===== src/rtl/seq_divider_if.sv =====
// Operand/result bundle for the sequential divider.
//
// Handshake: the master raises start for one cycle (or holds it) with
// signed_mode/dividend/divisor valid in that same cycle; the slave samples
// them only while idle (busy low). busy is high while the slave is iterating
// and further start requests are ignored. done is a one-cycle pulse marking
// the cycle in which quotient/remainder/div_by_zero were updated; those
// results hold until the next completion. A start presented in the done
// cycle is accepted.
interface seq_divider_if #(
  parameter int WIDTH = 16
);
  logic             start;
  logic             signed_mode;
  logic [WIDTH-1:0] dividend;
  logic [WIDTH-1:0] divisor;
  logic             busy;
  logic             done;
  logic [WIDTH-1:0] quotient;
  logic [WIDTH-1:0] remainder;
  logic             div_by_zero;

  modport master (
    output start, signed_mode, dividend, divisor,
    input  busy, done, quotient, remainder, div_by_zero
  );

  modport slave (
    input  start, signed_mode, dividend, divisor,
    output busy, done, quotient, remainder, div_by_zero
  );
endinterface


===== src/rtl/seq_divider.sv =====
// Multi-cycle restoring divider: one quotient bit per clock, signed or
// unsigned operands, divide-by-zero reported in a single cycle.
module seq_divider #(
  parameter int WIDTH = 16
) (
  input  logic         clk,
  input  logic         rst,          // asynchronous, active-low
  seq_divider_if.slave bus,
  output logic         o_dbg_state   // 0 = IDLE, 1 = RUN
);

  localparam int CW = (WIDTH > 2) ? $clog2(WIDTH) : 1;

  typedef enum logic {
    S_IDLE = 1'b0,
    S_RUN  = 1'b1
  } state_t;

  state_t            r_state,  w_state_nxt;
  logic [WIDTH:0]    r_rem,    w_rem_nxt;    // partial remainder, WIDTH+1 bits
  logic [WIDTH-1:0]  r_work,   w_work_nxt;   // dividend bits out, quotient bits in
  logic [WIDTH-1:0]  r_dvs,    w_dvs_nxt;    // divisor magnitude
  logic [CW-1:0]     r_cnt,    w_cnt_nxt;
  logic              r_neg_q,  w_neg_q_nxt;
  logic              r_neg_r,  w_neg_r_nxt;
  logic [WIDTH-1:0]  r_quot,   w_quot_nxt;
  logic [WIDTH-1:0]  r_remd,   w_remd_nxt;
  logic              r_done,   w_done_nxt;
  logic              r_dbz,    w_dbz_nxt;

  // Operand magnitudes and sign bits taken at the request.
  logic              w_a_neg;
  logic              w_b_neg;
  logic [WIDTH-1:0]  w_a_mag;
  logic [WIDTH-1:0]  w_b_mag;

  // One restoring step. The extra top bit of w_shift/w_diff carries the
  // borrow, so the trial subtraction never overflows.
  logic [WIDTH+1:0]  w_shift;
  logic [WIDTH+1:0]  w_diff;
  logic              w_ge;
  logic [WIDTH:0]    w_step_rem;
  logic [WIDTH-1:0]  w_step_work;
  logic [WIDTH-1:0]  w_q_fin;
  logic [WIDTH-1:0]  w_r_fin;

  assign w_a_neg     = bus.signed_mode & bus.dividend[WIDTH-1];
  assign w_b_neg     = bus.signed_mode & bus.divisor[WIDTH-1];
  // Most-negative value maps to its unsigned magnitude (0x8000 -> 32768).
  assign w_a_mag     = w_a_neg ? (-bus.dividend) : bus.dividend;
  assign w_b_mag     = w_b_neg ? (-bus.divisor)  : bus.divisor;

  assign w_shift     = {r_rem, r_work[WIDTH-1]};
  assign w_diff      = w_shift - {2'b00, r_dvs};
  assign w_ge        = ~w_diff[WIDTH+1];
  assign w_step_rem  = w_ge ? w_diff[WIDTH:0] : w_shift[WIDTH:0];
  assign w_step_work = {r_work[WIDTH-2:0], w_ge};

  // Quotient negates on differing signs (overflow wraps to most-negative);
  // remainder follows the dividend sign.
  assign w_q_fin     = r_neg_q ? (-w_step_work) : w_step_work;
  assign w_r_fin     = r_neg_r ? (-w_step_rem[WIDTH-1:0]) : w_step_rem[WIDTH-1:0];

  // Next-state and datapath update for the IDLE/RUN controller.
  always_comb begin
    w_state_nxt = r_state;
    w_rem_nxt   = r_rem;
    w_work_nxt  = r_work;
    w_dvs_nxt   = r_dvs;
    w_cnt_nxt   = r_cnt;
    w_neg_q_nxt = r_neg_q;
    w_neg_r_nxt = r_neg_r;
    w_quot_nxt  = r_quot;
    w_remd_nxt  = r_remd;
    w_done_nxt  = 1'b0;
    w_dbz_nxt   = r_dbz;

    unique case (r_state)
      S_IDLE: begin
        if (bus.start) begin
          if (bus.divisor == '0) begin
            // Resolved immediately without entering RUN.
            w_quot_nxt = '1;
            w_remd_nxt = bus.dividend;
            w_dbz_nxt  = 1'b1;
            w_done_nxt = 1'b1;
          end else begin
            w_rem_nxt   = '0;
            w_work_nxt  = w_a_mag;
            w_dvs_nxt   = w_b_mag;
            w_cnt_nxt   = CW'(WIDTH - 1);
            w_neg_q_nxt = w_a_neg ^ w_b_neg;
            w_neg_r_nxt = w_a_neg;
            w_state_nxt = S_RUN;
          end
        end
      end
      S_RUN: begin
        w_rem_nxt  = w_step_rem;
        w_work_nxt = w_step_work;
        w_cnt_nxt  = r_cnt - CW'(1);
        if (r_cnt == '0) begin
          w_quot_nxt  = w_q_fin;
          w_remd_nxt  = w_r_fin;
          w_dbz_nxt   = 1'b0;
          w_done_nxt  = 1'b1;
          w_state_nxt = S_IDLE;
        end
      end
      default: w_state_nxt = S_IDLE;
    endcase
  end

  // State and datapath registers; reset discards any in-flight operation.
  always_ff @(posedge clk or negedge rst) begin
    if (!rst) begin
      r_state <= S_IDLE;
      r_rem   <= '0;
      r_work  <= '0;
      r_dvs   <= '0;
      r_cnt   <= '0;
      r_neg_q <= 1'b0;
      r_neg_r <= 1'b0;
      r_quot  <= '0;
      r_remd  <= '0;
      r_done  <= 1'b0;
      r_dbz   <= 1'b0;
    end else begin
      r_state <= w_state_nxt;
      r_rem   <= w_rem_nxt;
      r_work  <= w_work_nxt;
      r_dvs   <= w_dvs_nxt;
      r_cnt   <= w_cnt_nxt;
      r_neg_q <= w_neg_q_nxt;
      r_neg_r <= w_neg_r_nxt;
      r_quot  <= w_quot_nxt;
      r_remd  <= w_remd_nxt;
      r_done  <= w_done_nxt;
      r_dbz   <= w_dbz_nxt;
    end
  end

  assign bus.busy        = (r_state == S_RUN);
  assign bus.done        = r_done;
  assign bus.quotient    = r_quot;
  assign bus.remainder   = r_remd;
  assign bus.div_by_zero = r_dbz;
  assign o_dbg_state     = r_state;

endmodule

===== src/flat_wrapper.sv =====
// flat-port wrapper written by rule: the top's interface ports become plain ports
module seq_divider_flat 
#(
  parameter int WIDTH = 16
)
  (clk, rst, o_dbg_state, bus_start, bus_signed_mode, bus_dividend, bus_divisor, bus_busy, bus_done, bus_quotient, bus_remainder, bus_div_by_zero);
  seq_divider_if #(.WIDTH(WIDTH)) bus_i ();
  input  logic clk;
  input  logic rst;
  output logic o_dbg_state;
  input wire logic [$bits(bus_i.start)-1:0] bus_start;
  input wire logic [$bits(bus_i.signed_mode)-1:0] bus_signed_mode;
  input wire logic [$bits(bus_i.dividend)-1:0] bus_dividend;
  input wire logic [$bits(bus_i.divisor)-1:0] bus_divisor;
  output wire logic [$bits(bus_i.busy)-1:0] bus_busy;
  output wire logic [$bits(bus_i.done)-1:0] bus_done;
  output wire logic [$bits(bus_i.quotient)-1:0] bus_quotient;
  output wire logic [$bits(bus_i.remainder)-1:0] bus_remainder;
  output wire logic [$bits(bus_i.div_by_zero)-1:0] bus_div_by_zero;
  assign bus_i.start = bus_start;
  assign bus_i.signed_mode = bus_signed_mode;
  assign bus_i.dividend = bus_dividend;
  assign bus_i.divisor = bus_divisor;
  assign bus_busy = bus_i.busy;
  assign bus_done = bus_i.done;
  assign bus_quotient = bus_i.quotient;
  assign bus_remainder = bus_i.remainder;
  assign bus_div_by_zero = bus_i.div_by_zero;
  seq_divider #(.WIDTH(WIDTH)) u_core (.clk(clk), .rst(rst), .bus(bus_i), .o_dbg_state(o_dbg_state));
endmodule

===== config.mk =====
export PLATFORM = asap7
export DESIGN_NAME = seq_divider_flat
export DESIGN_NICKNAME = d
export VERILOG_FILES = /design/src/rtl/seq_divider_if.sv /design/src/rtl/seq_divider.sv /design/src/flat_wrapper.sv
export SDC_FILE = /design/constraint.sdc
export NUM_CORES = 1
export LEC_CHECK = 0
export BUFFER_PORTS_ARGS = -buffer_cell BUFx2_ASAP7_75t_R
export CAP_MARGIN = 10
export CORE_MARGIN = 1
export CORE_UTILIZATION = 61
export CORNER = BC
export CTS_CLUSTER_SIZE = 14
export DETAILED_ROUTE_END_ITERATION = 12
export PLACE_DENSITY = 0.89
export SLEW_MARGIN = 20
export SYNTH_ARGS = -nofsm -noshare
export SYNTH_HDL_FRONTEND = slang
export SYNTH_SLANG_ARGS = --single-unit

===== constraint.sdc =====
# times in ps, capacitances in fF
create_clock -name clk -period 459 [get_ports clk]
set_input_delay 0 -clock clk [delete_from_list [all_inputs] [get_ports clk]]
set_output_delay 0 -clock clk [all_outputs]
set_load 1 [all_outputs]

==> metrics.yaml, run 1 <==
grt:
  grt_pass1_vias: 7329
  grt_max_degree: 76
  grt_first_pass_wirelength_mm: 3.67
  grt_overflow_total: 0
  grtUsageTotal_pct: 12.5
detailed_routing:
  ant_nets: 0
  avgViaCountPerCell: 7.71
  drt_first_pass_iters: 4
  dr_total_vias: 8360
  first_iter_violations: 251
  wl_m3_mm: 1.18
  avgRoutedWirePerCell_um: 2.16
  wl_mm: 2.35
  wl_m2_um: 745
  route.m4.wl_um: 358
  remaining_drc_errors: 0
final_layout:
  final_core_util_pct: 73.4
  layout_commonest_cell: "BUFx2"
  layout.nets: 1023
  final_area_um2: 121
  fin_cells: 1085
  syn_to_final_growth_pct: 16.6
  final_cell_mix: "BUFx2, INVx1, DFFASRHQNx1, TIEHIx1, AO21x1"
  drive_gt1_share_pct: 41.9
  diodes: 0
sta:
  finalClockSkew_ps: 3.72
  hold_viol_final: 0
  timing.setup.tns_ps: 0
  max_freq_ghz: 2.29
  rsz0062_at_grt: "no"
  tightest_slew_ps: 197
  slew-limit-headroom_pct: 38.4
  maxSlewViolCount: 0
  finalCriticalPeriod_ps: 436
  finalSetupViolCount: 0
  fin_crit_sh_pct: 95.1
  whs_ps: 1.21
  worst_slack_ps: 22.5
placement:
  dpl-instance-area_um2: 113
  dp_slack_ps: 43.0
  dp_cells: 992
  place.gp.congestion: 0.606
  portBuffers: 71
  dp_hpwl_mm: 1.63
synthesis:
  ys_seq_area_share_pct: 32.9
  synth_area_leader_cell: "DFFASRHQNx1"
  ys_top_cells_by_area: "DFFASRHQNx1, XNOR2x2, AO21x1, OA21x2, XOR2x2"
  yosysUniqueCellTypes: 47
  async_flop_share_pct: 100
  synth_top_area_share_pct: 32.9
  synth_seq_cells: 90
  syn_avg_cell_area_um2: 0.134
  synthFlopType: "DFFASRHQNx1"
  synth_cells: 774
  ys_warn_count: 1
  netlist_area_um2: 104
floorplanning:
  rows: 47
  die_x_um: 15.0
  die_area_um2: 226
  start_util_pct: 63.0
  die_y_um: 15.0
  core_area_um2: 164
  io_pins: 72
clock_network:
  cts.repair.resized: 0
  clkSinkCount: 90
  path_clk_slew_ps: 24
  clockBufferDepth: 2
  clk_latency_ps: 50
  cts_htree_levels: 3
  cts-root-buf: "BUFx4"
  cts_tree: "done"
  numCtsBuffers: 9
worst_hold_path:
  min_path_cells: 4
  worstHoldStart: "bus_signed_mode"
  hold_class: "in2reg"
  hold_end: "u_core.r_neg_q"
critical_path:
  start_kind: "flip-flop"
  cp_max_fo: 14
  reg2reg_depth: 12
  endpoint_kind: "flip-flop"
  cp.arrival_ps: 473
  r2r_end: "u_core.bus.remainder[11]"
  regToRegSetupSlack_ps: 23
  critical_path_required_ps: 496
  path_class: "reg2reg"
  r2r-start: "u_core.r_dvs[10]"
pwr:
  power_density_mw_per_mm2: 24400
  power_mw: 2.95
  power.leakage_nw: 67.8
  peakVddDrop_v: 0.00711
job:
  maxCapViolCount: 0
status:
  status: "finished clean"
area by class of cell:
type,instances,area [um^2]
clock buffer,10,1.15
sequential,90,34.1
tie,90,3.94
tap,94,2.74
inverter,94,4.14
clock inverter,6,1.28
timing repair buffer,157,11.6
fill,775,43.7
multi-input combinational,544,61.8
where the power goes:
| group | internal [mW] | switching (mW) |
|---|---|---|
| registers | 0.517 | 0.177 |
| clock network | 0.0738 | 0.118 |
| logic | 1.12 | 0.941 |
| total | 1.71 | 1.24 |
critical path, stage by stage, from the launching register on:
cell	delay [ps]
DFFASRHQNx1	61
XNOR2x1	30
AND2x4	22
AO32x1	25
AO221x1	37
OR3x2	44
AND2x2	39
AO221x2	36
OR5x2	48
OA21x2	22
XOR2x2	24
AO221x1	17
BUFx2	13
cells by family (layout without fill, tap and decap cells):
group	count (synthesis)	after routing	share of synthesized area (%)
simple gates	198	198	17.4
xor+xnor	88	88	13.7
buf+inv	139	267	7.41
other cells	1	90	0.0422
compound gates	253	253	27.9
fa+ha+maj	5	5	0.703
flops	90	90	32.9
flip-flops by register name, indices dropped and copies added (netlist names):
name,cells
u_core.r_rem,17
u_core.bus.quotient,16
u_core.bus.remainder,16
u_core.r_dvs,16
u_core.r_work,16
u_core.r_cnt,4
u_core.bus.busy,1
u_core.bus.div_by_zero,1
u_core.bus.done,1
u_core.r_neg_q,1
u_core.r_neg_r,1
what timing repair did:
action                                 in CTS  in global routing
hold buffers                               74                  3
endpoints found under the hold margin      73                  3
setup buffers                               0                  0
cells in the mapped netlist (2+ instances only):
library cell	instances
AO32x1	5
AOI21x1	17
NOR2x1	5
AO21x1	74
OR2x2	7
BUFx3	3
AOI221x1	2
AOI211x1	4
AO221x2	4
AND2x2	34
XOR2x2	28
AO211x2	2
OA211x2	33
OAI21x1	11
AND4x1	8
AOI22x1	13
NAND2x1	46
BUFx6f	3
XNOR2x1	3
BUFx2	39
OAI22x1	4
AND3x1	48
OA22x2	2
OA31x2	4
OA21x2	56
OR4x1	11
DFFASRHQNx1	90
XNOR2x2	57
AO221x1	11
OR3x2	2
OR4x2	2
INVx1	92
MAJx2	4
AO22x1	8
INVx2	2
OR3x1	29
routing by layer:
metal	part of all wire, %	up-vias	track usage [%]
M7	0	-	0
M6	0.043	0	0
M5	2.7	2	3.06
M4	15	71	2.12
M3	50	812	26.2
M2	32	4456	29.6
M1	-	3019	-
worst max-delay path by stage:
stage,start,to
after global placement,u_core.r_dvs[0],u_core.bus.remainder[11]
after CTS,u_core.r_dvs[0],u_core.bus.remainder[11]
final,u_core.r_dvs[10],u_core.bus.remainder[11]
after floorplan,u_core.r_dvs[0],u_core.bus.remainder[11]
after global routing,u_core.r_dvs[10],u_core.bus.remainder[11]
after detailed placement,u_core.r_dvs[0],u_core.bus.remainder[11]
No activity file was read; power rests on OpenSTA's default activity.
==> run 2: changes to the inputs <==
CTS_CLUSTER_SIZE = 12   (was 14)
PLACE_DENSITY = 0.84   (was 0.89)
==> run 2 against run 1 <==
Compared with the run above:
- power rose by 0.49%
- utilization fell by 0.91 points
- global-route usage fell by 0.24 points
- routed wire length fell by 1.5%
- clock-buffer cell count rose by 1
- via count fell by 1.2%
- flip-flop and latch count did not move
- critical path type unchanged
- largest cell class unchanged
- highest routed layer is now M5
==> metrics.yaml, run 2 (synthesized netlist as in run 1, its figures left out) <==
status:
  status: "finished clean"  # unchanged
detailed_routing:
  avgRoutedWirePerCell_um: 2.15  # was 2.16 um
  wl_m3_mm: 1.21  # was 1.18 mm
  avgViaCountPerCell: 7.69  # was 7.71
  wl_mm: 2.31  # was 2.35 mm
  remaining_drc_errors: 0  # unchanged
  dr_total_vias: 8256  # was 8360
  wl_m2_um: 745  # unchanged
  first_iter_violations: 246  # was 251
  top_layer: "M5"  # was M6
  ant_nets: 0  # unchanged
  route.m4.wl_um: 296  # was 358 um
  drt_first_pass_iters: 4  # unchanged
final_layout:
  n_fill_cell: 839  # was 775
  final_area_um2: 119  # was 121 um^2
  final_cell_mix: "BUFx2, INVx1, DFFASRHQNx1, TIEHIx1, AO21x1"  # unchanged
  ff_latch_area_um2: 34.1  # unchanged
  drive_gt1_share_pct: 41.2  # was 41.9%
  layout_commonest_cell: "BUFx2"  # unchanged
  multiInputGateArea_um2: 61.8  # unchanged
  diodes: 0  # unchanged
  regMostFlops: "u_core.r_rem"  # unchanged
  layout.nets: 1014  # was 1023
  syn_to_final_growth_pct: 15.1  # was 16.6%
  largest_reg_flops: 17  # unchanged
critical_path:
  cp.buffers_inverters: 2  # was 1
  r2r_end: "u_core.bus.remainder[13]"  # was u_core.bus.remainder[11]
  cp_cell_sequence: "INVx1, AND2x2, FAx1, MAJx2, OA211x2, OA21x2, OR3x2, AND2x2, AO221x2, OR5x2, OA21x2, XOR2x2, AO221x1, BUFx2"  # was XNOR2x1, AND2x4, AO32x1, AO221x1, OR3x2, AND2x2, AO221x2, OR5x2, OA21x2, XOR2x2, AO221x1, BUFx2
  regToRegSetupSlack_ps: 20  # was 23 ps
  endpoint_kind: "flip-flop"  # unchanged
  crit_path_max_incr_delay_ps: 48  # was 61 ps
  critical_path_required_ps: 495  # was 496 ps
  cp.depth: 14  # was 12
  cp_max_fo: 14  # unchanged
  cp_slowest_cell: "DFFASRHQNx1"  # unchanged
  crit_path_end: "u_core.bus.remainder[13]"  # was u_core.bus.remainder[11]
  start_kind: "flip-flop"  # unchanged
  path_class: "reg2reg"  # unchanged
  cp.arrival_ps: 475  # was 473 ps
  critPathLaunch: "u_core.r_dvs[0]"  # was u_core.r_dvs[10]
  reg2reg_depth: 14  # was 12
  r2r-start: "u_core.r_dvs[0]"  # was u_core.r_dvs[10]
  critPathTopFamily: "simple AND/OR/NAND/NOR gates"  # unchanged
floorplanning:
  die_x_um: 15.0  # unchanged
  core_area_um2: 164  # unchanged
  die_y_um: 15.0  # unchanged
  start_util_pct: 63.0  # unchanged
  rows: 47  # unchanged
  io_pins: 72  # unchanged
  die_area_um2: 226  # unchanged
worst_hold_path:
  hold_class: "in2reg"  # unchanged
sta:
  timing.setup.tns_ps: 0  # unchanged
  fin_crit_sh_pct: 95.7  # was 95.1%
  hold_viol_final: 0  # unchanged
  tightest_slew_ps: 212  # was 197 ps
  maxSlewViolCount: 0  # unchanged
  finalClockSkew_ps: 3.91  # was 3.72 ps
  finalCriticalPeriod_ps: 439  # was 436 ps
  max_freq_ghz: 2.28  # was 2.29 GHz
  slew-limit-headroom_pct: 33.7  # was 38.4%
  rsz0062_at_grt: "no"  # unchanged
  finalSetupViolCount: 0  # unchanged
pwr:
  peakVddDrop_v: 0.00594  # was 0.00711 V
  power_mw: 2.96  # was 2.95 mW
  power.leakage_nw: 67.1  # was 67.8 nW
  power_density_mw_per_mm2: 24800  # was 24400 mW/mm^2
placement:
  place.gp.congestion: 0.616  # was 0.606
  dpl-instance-area_um2: 113  # about the same
  dp_hpwl_mm: 1.66  # was 1.63 mm
  portBuffers: 71  # unchanged
clock_network:
  clkSinkCount: 90  # unchanged
  numCtsBuffers: 9  # unchanged
  path_clk_slew_ps: 20  # was 24 ps
  cts-root-buf: "BUFx4"  # unchanged
  clockBufferDepth: 2  # unchanged
  cts_tree: "done"  # unchanged
  clk_latency_ps: 50  # about the same
  cts_htree_levels: 3  # unchanged
grt:
  grtUsageTotal_pct: 12.3  # was 12.5%
  grt_pass1_vias: 7466  # was 7329
  grt_overflow_total: 0  # unchanged
  grt_first_pass_wirelength_mm: 3.65  # was 3.67 mm
  grt_max_degree: 76  # unchanged
job:
  maxCapViolCount: 0  # unchanged
-- run 2: cell types whose count changed in the layout (fill, tap and decap cells not counted), sizes merged --
cell     delta
CKINVDC     -3
BUF         -8
-- run 2: repair_timing --
| action | 4_1_cts | 5_1_grt |
|---|---|---|
| resized for setup | 0 | 0 |
| hold buffers | 67 | 2 |
| setup buffers | 0 | 0 |
| hold endpoints to repair | 93 | 2 |
-- run 2: power breakdown --
part,switching [mW],internal [mW]
clock,0.105,0.0810
combinational,0.950,1.13
sequential,0.177,0.518
-- run 2: cell type report --
class	count	share of cell area [%]
Clock buffer	11	1.16
Clock inverter	3	0.232
Inverter	94	3.47
Multi-Input combinational cell	544	51.8
Sequential cell	90	28.6
Tap cell	94	2.30
Tie cell	90	3.30
Timing Repair Buffer	148	9.14
-- run 2: worst min-delay path by stage --
stage                                 from                        to  slack (ps)  depth (start not counted)
final                      bus_dividend[3]   u_core.bus.remainder[3]           2                          5
after global routing       bus_dividend[3]   u_core.bus.remainder[3]         0.3                          5
after CTS                  bus_dividend[7]   u_core.bus.remainder[7]        0.03                          5
after detailed placement  bus_dividend[13]  u_core.bus.remainder[13]          26                          2
after global placement    bus_dividend[13]  u_core.bus.remainder[13]          25                          2
after floorplan                        rst           u_core.bus.busy         -17                          0
-- run 2: worst min-delay path, cell delays in order --
cell    delay, ps
BUFx2          11
BUFx2          16
AO21x1         15
AO21x1         13
OA21x2         11
-- run 2: per-stage QoR --
| stage | hold slack, ps | utilization [%] | std cells | setup slack [ps] |
|---|---|---|---|---|
| 2_1_floorplan | -16.9 | - | 863 | 77.4 |
| 3_3_place_gp | 24.9 | 68.5 | 991 | 47.7 |
| 3_5_place_dp | 25.5 | 68.5 | 991 | 39.8 |
| 4_1_cts | 0.0307 | 72.4 | 1072 | 23.9 |
| 5_1_grt | 0.320 | 72.5 | 1074 | 12.7 |
| 6_report | 1.58 | 72.5 | 1074 | 19.6 |
-- run 2: metal layers --
layer  global-route usage, %  vias up
M1                         -     3000
M2                      27.1     4514
M3                      26.8      674
M4                      2.28       68
M5                      3.38        0
M6                         0        0
M7                         0        -
==> run 3: changes to the inputs <==
REMOVE_ABC_BUFFERS = 1   (was unset)
==> run 3 against run 2 <==
Compared with the run above:
- clock skew down 0.073 ps
- fmax rose by 0.19%
- power decreased by 0.99%
==> metrics.yaml, run 3 (synthesized netlist as in run 1, its figures left out) <==
status:
  status: "finished clean"  # unchanged
critical_path:
  cp_max_fo: 14  # unchanged
  critical_path_required_ps: 495  # about the same
  endpoint_kind: "flip-flop"  # unchanged
  path_class: "reg2reg"  # unchanged
  cp.arrival_ps: 475  # about the same
  regToRegSetupSlack_ps: 20  # about the same
  start_kind: "flip-flop"  # unchanged
placement:
  place.gp.congestion: 0.590  # was 0.616
  dpl-instance-area_um2: 113  # about the same
  dp_hpwl_mm: 1.60  # was 1.66 mm
  dp_cells: 991  # unchanged
  portBuffers: 71  # unchanged
clock_network:
  cts_tree: "done"  # unchanged
  ctsHoldBuffers: 66  # was 67
  clk_latency_ps: 50  # about the same
  cts-root-buf: "BUFx4"  # unchanged
  path_clk_slew_ps: 21  # was 20 ps
  post-cts-setup-buffers: 0  # unchanged
  numCtsBuffers: 9  # unchanged
  cts_htree_levels: 3  # unchanged
  clkSinkCount: 90  # unchanged
  clockBufferDepth: 2  # unchanged
  cts.repair.resized: 0  # unchanged
pwr:
  power_density_mw_per_mm2: 24500  # was 24800 mW/mm^2
  power_mw: 2.93  # was 2.96 mW
  peakVddDrop_v: 0.00554  # was 0.00594 V
  power.leakage_nw: 67.7  # was 67.1 nW
final_layout:
  final_area_um2: 120  # was 119 um^2
  final_cell_mix: "BUFx2, INVx1, DFFASRHQNx1, TIEHIx1, AO21x1"  # unchanged
  layout_commonest_cell: "BUFx2"  # unchanged
  regMostFlops: "u_core.r_rem"  # unchanged
  largest_reg_flops: 17  # unchanged
  drive_gt1_share_pct: 41.5  # was 41.2%
  diodes: 0  # unchanged
  fin_cells: 1079  # was 1074
  syn_to_final_growth_pct: 15.7  # was 15.1%
  layout.nets: 1017  # was 1014
  final_core_util_pct: 72.9  # was 72.5%
detailed_routing:
  avgViaCountPerCell: 7.48  # was 7.69
  remaining_drc_errors: 0  # unchanged
  route.m4.wl_um: 261  # was 296 um
  drt_first_pass_iters: 4  # unchanged
  first_iter_violations: 308  # was 246
  avgRoutedWirePerCell_um: 2.12  # was 2.15 um
  wl_m2_um: 717  # was 745 um
  ant_nets: 0  # unchanged
  wl_m3_mm: 1.26  # was 1.21 mm
  wl_mm: 2.28  # was 2.31 mm
  dr_total_vias: 8075  # was 8256
floorplanning:
  rows: 47  # unchanged
  start_util_pct: 63.0  # unchanged
  core_area_um2: 164  # unchanged
  die_area_um2: 226  # unchanged
  io_pins: 72  # unchanged
  die_x_um: 15.0  # unchanged
  die_y_um: 15.0  # unchanged
sta:
  max_freq_ghz: 2.28  # about the same
  finalClockSkew_ps: 3.84  # was 3.91 ps
  timing.setup.tns_ps: 0  # unchanged
  rsz0062_at_grt: "no"  # unchanged
  finalSetupViolCount: 0  # unchanged
  finalCriticalPeriod_ps: 439  # about the same
  fin_crit_sh_pct: 95.5  # was 95.7%
  maxSlewViolCount: 0  # unchanged
  hold_viol_final: 0  # unchanged
  slew-limit-headroom_pct: 65.0  # was 33.7%
  tightest_slew_ps: 112  # was 212 ps
grt:
  grtUsageTotal_pct: 12.3  # about the same
  grt_first_pass_wirelength_mm: 3.63  # was 3.65 mm
  grt_pass1_vias: 7440  # was 7466
  grt_overflow_total: 0  # unchanged
  grt_max_degree: 76  # unchanged
worst_hold_path:
  hold_class: "in2reg"  # unchanged
job:
  maxCapViolCount: 0  # unchanged
==> run 3: changes by cell type in the layout (fill, tap and decap cells not counted), sizes merged <==
cell / before / now
BUF: 159 / 163
INV: 97 / 98
==> run 3: worst paths after layout <==
kind / end / cells after the start / from
worst max-delay path: u_core.bus.remainder[11] / 14 / u_core.r_dvs[0]
worst min-delay path: u_core.bus.remainder[2] / 6 / bus_dividend[2]
worst max register to register: u_core.bus.remainder[11] / 14 / u_core.r_dvs[0]
worst min register to register: u_core.bus.quotient[6] / 1 / u_core.bus.quotient[6]
max in group asynchronous: u_core.r_rem[4] / 8 / rst
min in group asynchronous: u_core.bus.remainder[5] / 6 / rst
==> run 3: routing by layer <==
layer / vias to the layer above / global-route usage, % / share of wire [%]
M1: 3007 / - / -
M2: 4433 / 26.2 / 31
M3: 562 / 27.8 / 55
M4: 73 / 2.63 / 11
M5: 0 / 2.48 / 2.1
M6: 0 / 0 / 0
M7: - / 0 / 0
==> run 3: power by group <==
part	switching (mW)	leakage, nW	internal [mW]	total [mW]
combinational	0.941	56.0	1.13	2.07
sequential	0.180	10.7	0.518	0.698
clock	0.104	1.06	0.0606	0.165
==> run 3: stage by stage <==
step / hold slack, ps / worst slack [ps]
2_1_floorplan: -16.9 / -89.8
3_3_place_gp: 22.3 / 46.7
3_5_place_dp: 22.8 / 39.5
4_1_cts: 0.266 / 24.5
5_1_grt: 0.964 / 11.9
6_report: 2.93 / 20.5
==> run 3: critical path, stage by stage (launching register included) <==
cell         delay (ps)
DFFASRHQNx1          47
INVx1                16
AND2x2               20
FAx1                 20
MAJx2                27
OA211x2              25
OA21x2               26
OR3x2                42
AND2x2               39
AO221x2              36
OR5x2                48
OA21x2               22
XOR2x2               24
AO221x1              17
BUFx2                13
==> run 3: final cells by class <==
cell class	instances	area, um^2
flip-flops and latches	90	34.1
tie cells	90	3.94
well taps	94	2.74
fillers	812	44.6
repair buffers	151	11.7
inverters	94	4.14
clock inverters	4	0.335
multi-input cells	544	61.8
clock buffers	12	1.14
